[src/rtl/x2c_wr_ctrl.sv]
// ---------------------------------------------------------------------------
// x2c_wr_ctrl
//
// Admission and write controller between the 10G serial-to-parallel converter
// and the X2C data/ctrl FIFO plus byte-count FIFO.
//
// At the first 256-bit word of each packet, the block decides whether to pass
// or drop the packet. A packet is admitted only when all of these hold:
//   - the link is up;
//   - the byte-count FIFO is not full;
//   - the data FIFO has at least MAX_PKT_WORDS free words.
// Because that reservation is made once, at admission, an admitted packet can
// never overflow either FIFO.
//
// Once a packet is admitted:
//   - Words beyond MAX_PKT_WORDS are discarded and the packet is flagged as
//     truncated.
//   - If the link is lost mid-packet, the packet is closed with an
//     error-flagged byte count. The rest of that packet, including its own
//     late byte count, is then dropped.
//
// Optional feature: define X2C_STATS_EN to add the pass_cnt/trunc_cnt
// statistics outputs.
//
// Parameters
//   MAX_PKT_WORDS  max words per packet and the admission free-space reserve
//   FREE_W         width of the data-FIFO free-word count
//
// Ports
//   clk          clock
//   reset_       asynchronous active-low reset
//   linkup       link status from the converter
//   s_we         word valid from the converter
//   s_data       256-bit parallel data
//   s_ctrl       32-bit parallel ctrl
//   s_bcnt_we    byte-count valid (end of packet)
//   s_byte_cnt   byte count: [15:0] bytes, [31:24] sof lane code
//   d_free       data/ctrl FIFO free words
//   b_full       byte-count FIFO full
//   d_we         data/ctrl FIFO write enable
//   d_dout       data to FIFO (follows s_data every cycle)
//   c_dout       ctrl to FIFO (follows s_ctrl every cycle)
//   b_we         byte-count FIFO write enable
//   b_din        byte count to FIFO: bit16 = truncated, bit17 = link error
//   drop_cnt     dropped packets, saturating
//   busy         controller is inside a packet (state != IDLE)
//   pass_cnt     [X2C_STATS_EN] cleanly written packets, wrapping
//   trunc_cnt    [X2C_STATS_EN] truncated or aborted packets, saturating
//
// State table
//   state  | meaning
//   IDLE   | between packets; the next word decides pass or drop
//   PASS   | admitted packet in progress; words are written to the FIFO
//   ABORT  | link lost mid-packet; write the error byte count (one cycle)
//   DROP   | discard words until the packet's byte count arrives
// ---------------------------------------------------------------------------
module x2c_wr_ctrl #(
    parameter int MAX_PKT_WORDS = 48,
    parameter int FREE_W        = 9
) (
    input  logic              clk,
    input  logic              reset_,
    input  logic              linkup,
    input  logic              s_we,
    input  logic [255:0]      s_data,
    input  logic [31:0]       s_ctrl,
    input  logic              s_bcnt_we,
    input  logic [31:0]       s_byte_cnt,
    input  logic [FREE_W-1:0] d_free,
    input  logic              b_full,
    output logic              d_we,
    output logic [255:0]      d_dout,
    output logic [31:0]       c_dout,
    output logic              b_we,
    output logic [31:0]       b_din,
    output logic [15:0]       drop_cnt,
    output logic              busy
`ifdef X2C_STATS_EN
    ,
    output logic [31:0]       pass_cnt,
    output logic [15:0]       trunc_cnt
`endif
);

    localparam int WCNT_W = $clog2(MAX_PKT_WORDS + 1);

    localparam logic [1:0] ST_IDLE  = 2'd0;
    localparam logic [1:0] ST_PASS  = 2'd1;
    localparam logic [1:0] ST_ABORT = 2'd2;
    localparam logic [1:0] ST_DROP  = 2'd3;

    localparam logic [FREE_W-1:0] FREE_RESV = FREE_W'(MAX_PKT_WORDS);
    localparam logic [WCNT_W-1:0] WCNT_MAX  = WCNT_W'(MAX_PKT_WORDS);
    localparam logic [31:0]       BIT_TRUNC = 32'h0001_0000;
    localparam logic [31:0]       BIT_LERR  = 32'h0002_0000;

    logic [1:0]        state;
    logic [1:0]        state_nxt;
    logic [WCNT_W-1:0] wcnt;
    logic [WCNT_W-1:0] wcnt_nxt;
    logic              trunc;
    logic              trunc_nxt;
    logic              trunc_w;
    logic              d_we_nxt;
    logic              b_we_nxt;
    logic [31:0]       b_din_nxt;
    logic              drop_inc;
    logic              admit;
    logic              word_room;

    assign admit     = s_we & linkup & ~b_full & (d_free >= FREE_RESV);
    assign word_room = (wcnt < WCNT_MAX);

    always_comb begin
        state_nxt = state;
        wcnt_nxt  = wcnt;
        trunc_nxt = trunc;
        trunc_w   = trunc;
        d_we_nxt  = 1'b0;
        b_we_nxt  = 1'b0;
        b_din_nxt = b_din;
        drop_inc  = 1'b0;

        case (state)
            ST_IDLE: begin
                if (s_we) begin
                    if (admit) begin
                        d_we_nxt = 1'b1;
                        if (s_bcnt_we) begin
                            // Single-word packet: admitted and closed in one cycle.
                            b_we_nxt  = 1'b1;
                            b_din_nxt = s_byte_cnt & ~BIT_TRUNC;
                            wcnt_nxt  = '0;
                        end else begin
                            state_nxt = ST_PASS;
                            wcnt_nxt  = WCNT_W'(1);
                        end
                    end else if (s_bcnt_we) begin
                        drop_inc = 1'b1;
                    end else begin
                        state_nxt = ST_DROP;
                    end
                end
            end

            ST_PASS: begin
                // A word arriving together with the byte count is accounted
                // first, so that the truncation flag reaches this byte count.
                if (s_we) begin
                    if (word_room) begin
                        d_we_nxt = 1'b1;
                        wcnt_nxt = wcnt + WCNT_W'(1);
                    end else begin
                        trunc_w = 1'b1;
                    end
                end
                trunc_nxt = trunc_w;

                if (s_bcnt_we) begin
                    b_we_nxt  = 1'b1;
                    b_din_nxt = (s_byte_cnt & ~BIT_TRUNC) | (trunc_w ? BIT_TRUNC : 32'h0);
                    state_nxt = ST_IDLE;
                    wcnt_nxt  = '0;
                    trunc_nxt = 1'b0;
                end else if (!linkup) begin
                    state_nxt = ST_ABORT;
                end
            end

            ST_ABORT: begin
                b_we_nxt  = 1'b1;
                b_din_nxt = BIT_LERR | (trunc ? BIT_TRUNC : 32'h0);
                wcnt_nxt  = '0;
                trunc_nxt = 1'b0;
                // The aborted packet's own byte count may already be here.
                if (s_bcnt_we) begin
                    drop_inc  = 1'b1;
                    state_nxt = ST_IDLE;
                end else begin
                    state_nxt = ST_DROP;
                end
            end

            ST_DROP: begin
                if (s_bcnt_we) begin
                    drop_inc  = 1'b1;
                    state_nxt = ST_IDLE;
                end
            end

            default: begin
                state_nxt = ST_IDLE;
                wcnt_nxt  = '0;
                trunc_nxt = 1'b0;
            end
        endcase
    end

    always_ff @(posedge clk or negedge reset_) begin
        if (!reset_) begin
            state    <= ST_IDLE;
            wcnt     <= '0;
            trunc    <= 1'b0;
            d_we     <= 1'b0;
            d_dout   <= '0;
            c_dout   <= '0;
            b_we     <= 1'b0;
            b_din    <= '0;
            drop_cnt <= '0;
            busy     <= 1'b0;
        end else begin
            state  <= state_nxt;
            wcnt   <= wcnt_nxt;
            trunc  <= trunc_nxt;
            d_we   <= d_we_nxt;
            d_dout <= s_data;
            c_dout <= s_ctrl;
            b_we   <= b_we_nxt;
            b_din  <= b_din_nxt;
            busy   <= (state_nxt != ST_IDLE);
            if (drop_inc && (drop_cnt != 16'hFFFF)) begin
                drop_cnt <= drop_cnt + 16'd1;
            end
        end
    end

`ifdef X2C_STATS_EN
    logic pass_inc;
    logic trunc_inc;

    assign pass_inc  = b_we_nxt & ~b_din_nxt[16] & ~b_din_nxt[17];
    assign trunc_inc = b_we_nxt & (b_din_nxt[16] | b_din_nxt[17]);

    always_ff @(posedge clk or negedge reset_) begin
        if (!reset_) begin
            pass_cnt  <= '0;
            trunc_cnt <= '0;
        end else begin
            if (pass_inc) begin
                pass_cnt <= pass_cnt + 32'd1;
            end
            if (trunc_inc && (trunc_cnt != 16'hFFFF)) begin
                trunc_cnt <= trunc_cnt + 16'd1;
            end
        end
    end
`endif

endmodule

[config.mk]
export PLATFORM = ihp-sg13g2
export DESIGN_NAME = x2c_wr_ctrl
export DESIGN_NICKNAME = d
export VERILOG_FILES = /design/src/rtl/x2c_wr_ctrl.sv
export SDC_FILE = /design/constraint.sdc
export NUM_CORES = 1
export LEC_CHECK = 0
export ABC_AREA = 1
export BUFFER_PORTS_ARGS = -buffer_cell sg13g2_buf_1
export CAP_MARGIN = 10
export CORE_UTILIZATION = 44
export DETAILED_ROUTE_END_ITERATION = 6
export GPL_TIMING_DRIVEN = 0
export PLACE_DENSITY_LB_ADDON = 0.15
export SLEW_MARGIN = 20
export SYNTH_ARGS = -nofsm -noshare
export SYNTH_HDL_FRONTEND = slang
export SYNTH_SLANG_ARGS = --single-unit
[constraint.sdc]
create_clock -name clk -period 2.3 [get_ports clk]
set_input_delay 0.115 -clock clk [delete_from_list [all_inputs] [get_ports clk]]
set_output_delay 0.115 -clock clk [all_outputs]
set_load 0.02 [all_outputs]
==> results.py <==
metrics = {
    "job": {
        "maxCapViolations": 0,
    },
    "grt": {
        "busiest_layer": "Metal2",
        "use_metal4": 0.00703,
        "antenna_found_initial": 0,
        "grt_pass1_wl_um": 92700,
        "grt_use_total": 0.144,
        "grt_pass1_vias": 9896,
        "grt_overflow": 0,
        "gr-usage-metal2": 0.371,
        "global_route.usage.metal3": 0.215,
        "grt_max_degree": 9,
    },
    "min_path": {
        "min_path_cells": 3,
        "hold_path_class": "primary input to register",
        "hold_path_end": "b_din[3]",
        "hp-start": "s_byte_cnt[3]",
    },
    "routing": {
        "wl_per_cell_um": 40.7,
        "dr_wl_metal3_um": 29700,
        "wl_metal2_um": 37800,
        "drt_pass1_iterations": 5,
        "drt_iter0_drc": 697,
        "drc": 0,
        "dr_total_vias": 9779,
        "metal4_length_um": 2870,
        "antenna_left": 0,
        "viasPerCell": 5.64,
        "wirelength_um": 70500,
    },
    "floorplanning": {
        "io_pins": 674,
        "die_h_um": 244,
        "start_util": 0.444,
        "dieArea_um2": 59700,
        "fp.dieW_um": 244,
        "num_rows": 55,
        "core_um2": 43400,
        "taps": 0,
    },
    "pwr": {
        "p_leak_nw": 1060,
        "combPwrFrac": 0.098,
        "irDropWorstVdd_v": 0.00503,
        "p_per_area_nw_per_um2": 475,
        "swShare": 0.184,
        "seq_power_share": 0.568,
        "p_int_mw": 12.5,
        "p_clk_frac": 0.334,
        "switching_power_mw": 2.82,
    },
    "logic_synthesis": {
        "yosys_warnings": 1,
        "post_synth.cell_area_avg_um2": 31.4,
        "ys_seq_area_frac": 0.884,
        "synth_area_leaders": "dfrbpq_1, nand3_1, o21ai_1",
        "syn_nets": 949,
        "postSynthCellCount": 614,
        "synth_top_area_frac": 0.884,
        "synth-seq-cells": 348,
        "synth_cell_types": 22,
        "synth_top_area_cell": "dfrbpq_1",
        "synth_ff_type": "dfrbpq_1",
        "yosysMostFrequentCell": "dfrbpq_1",
        "synthTopCellsByCount": "dfrbpq_1, inv_1, nand3_1",
        "syn_area_um2": 19300,
    },
    "critical_path": {
        "crit_path_end_kind": "register",
        "r2r_cells": 13,
        "r2r-start": "drop_cnt[1]",
        "crit_required_ps": 2490,
        "crit_arrival_ps": 2230,
        "cp-start-kind": "register",
        "critical_path_class": "register to register",
        "r2r_end": "drop_cnt[6]",
        "critPathMaxFanout": 8,
        "reg2reg_slack_ps": 260,
    },
    "cells_and_area": {
        "fin_util": 0.744,
        "nets": 2065,
        "layout-drive-gt1-share": 0.0508,
        "antennaDiodeCount": 0,
        "fillers": 1481,
        "final_area_um2": 32300,
        "syn2layout_area_growth_pct": 67.3,
        "final_cells": 1733,
    },
    "timing": {
        "tightestPinTransition_ps": 296,
        "timing.fmax_mhz": 490,
        "slew-limit-headroom": 0.882,
        "drv_fanout": 0,
        "rsz0062_at_grt": "false",
        "setup_viol": 0,
        "setup_ws_ps": 259,
        "report.final.slew_viol_count": 0,
        "hold_ws_ps": 0.497,
        "finalClockSkew_ps": 5.94,
        "hold_viol_final": 0,
        "min_period_ps": 2040,
        "fin_crit_sh": 0.887,
    },
    "placement": {
        "gp_congestion": 0.590,
        "dp_cells": 1355,
        "port_buffers": 668,
        "place_ws_ps": 120,
        "dpl-instance-area_um2": 24700,
        "dp_hpwl_um": 46000,
    },
    "clock_network": {
        "clk_pin_slew_worst_paths_ps": 30,
        "cts_htree_levels": 3,
        "clock_latency_ps": 310,
        "clk_path_buf_depth": 3,
        "cts.sinks": 348,
        "ctsRootBufferMaster": "buf_8",
        "cts_tree": "done",
        "numCtsBuffers": 53,
    },
    "outcome": {
        "status": "finished clean",
    },
}
layout by cell type, fill, tap and decap left out, drive strengths merged:
master	netlist	final
dfrbpq	348	348
nor3	6	6
a21o	1	1
nand2	44	44
o21ai	40	40
nor2b	4	4
buf	14	814
nand3	51	51
xnor2	4	4
nor2	16	16
nand3b	1	1
a22oi	3	3
and2	1	1
a21oi	15	15
dlygate4sd3	0	318
nand4	2	2
inv	61	62
xor2	3	3
state kept, by name, indices dropped and copies added (netlist names):
name	flops
d_dout	256
b_din	32
c_dout	32
drop_cnt	16
wcnt	6
state	2
b_we	1
busy	1
d_we	1
trunc	1
cell type report:
type | instances | area (um^2) | share of cell area
Buffer | 14 | 132 | 0.00410
Clock buffer | 57 | 2390 | 0.0740
Clock inverter | 1 | 10.9 | 0.000337
Inverter | 61 | 334 | 0.0103
Multi-Input combinational cell | 191 | 1780 | 0.0551
Sequential cell | 348 | 17000 | 0.528
Timing Repair Buffer | 1061 | 10600 | 0.328
worst max-delay path by stage:
stage,start,depth (start not counted),endpoint,slack (ps)
2_1_floorplan,drop_cnt[0],12,drop_cnt[4],630
3_3_place_gp,reset_,1,d_dout[112],-6030
3_5_place_dp,drop_cnt[0],13,drop_cnt[6],120
4_1_cts,drop_cnt[0],13,drop_cnt[6],100
5_1_grt,drop_cnt[0],13,drop_cnt[6],40
6_report,drop_cnt[1],13,drop_cnt[6],260
layer usage:
| metal | vias to the layer above | part of all wire |
|---|---|---|
| Metal1 | 4518 | - |
| Metal4 | 6 | 0.041 |
| Metal5 | - | 0.0010 |
| Metal2 | 4928 | 0.54 |
| Metal3 | 327 | 0.42 |
logic make-up (layout without fill, tap and decap cells):
| family | after synthesis | after routing | share of synthesized area |
|---|---|---|---|
| flip-flops | 348 | 348 | 0.884 |
| XOR/XNOR | 7 | 7 | 0.00527 |
| AND/OR/NAND/NOR | 125 | 125 | 0.0588 |
| AO/OA/AOI/OAI | 59 | 59 | 0.0282 |
| buffers and inverters | 75 | 1194 | 0.0242 |
power groups by stage:
| stage | logic (mW) | registers, mW | clock network, mW |
|---|---|---|---|
| final | 1.50 | 8.71 | 5.13 |
| after floorplan | 0.220 | 9.00 | 0 |
| after detailed placement | 1.09 | 8.74 | 0 |
| after CTS | 1.41 | 8.69 | 5.03 |
| after global routing | 1.59 | 8.73 | 5.34 |
| after global placement | 1.04 | 8.98 | 0 |
critical path, cell delays in order, from the launching register on:
cell	delay [ps]
dfrbpq_1	240
nand2_2	100
nor3_2	180
nand4_1	230
nor3_2	180
nand3_1	230
nor3_2	140
nand3_1	100
buf_4	110
nand2_2	60
buf_8	90
buf_2	150
nand2_2	70
nand2_2	30
through the flow:
stage          total power, mW  setup TNS, ps
2_1_floorplan             9.22              0
3_3_place_gp              10.0       -2034500
3_5_place_dp              9.83              0
4_1_cts                   15.1              0
5_1_grt                   15.7              0
6_report                  15.3              0
timing repair:
action,4_1_cts,5_1_grt
setup endpoints to repair,0,8
setup buffers,0,2
gates resized for setup,0,1
hold buffers,283,35
endpoints found under the hold margin,322,37
Power figures use the tool's default switching activity.
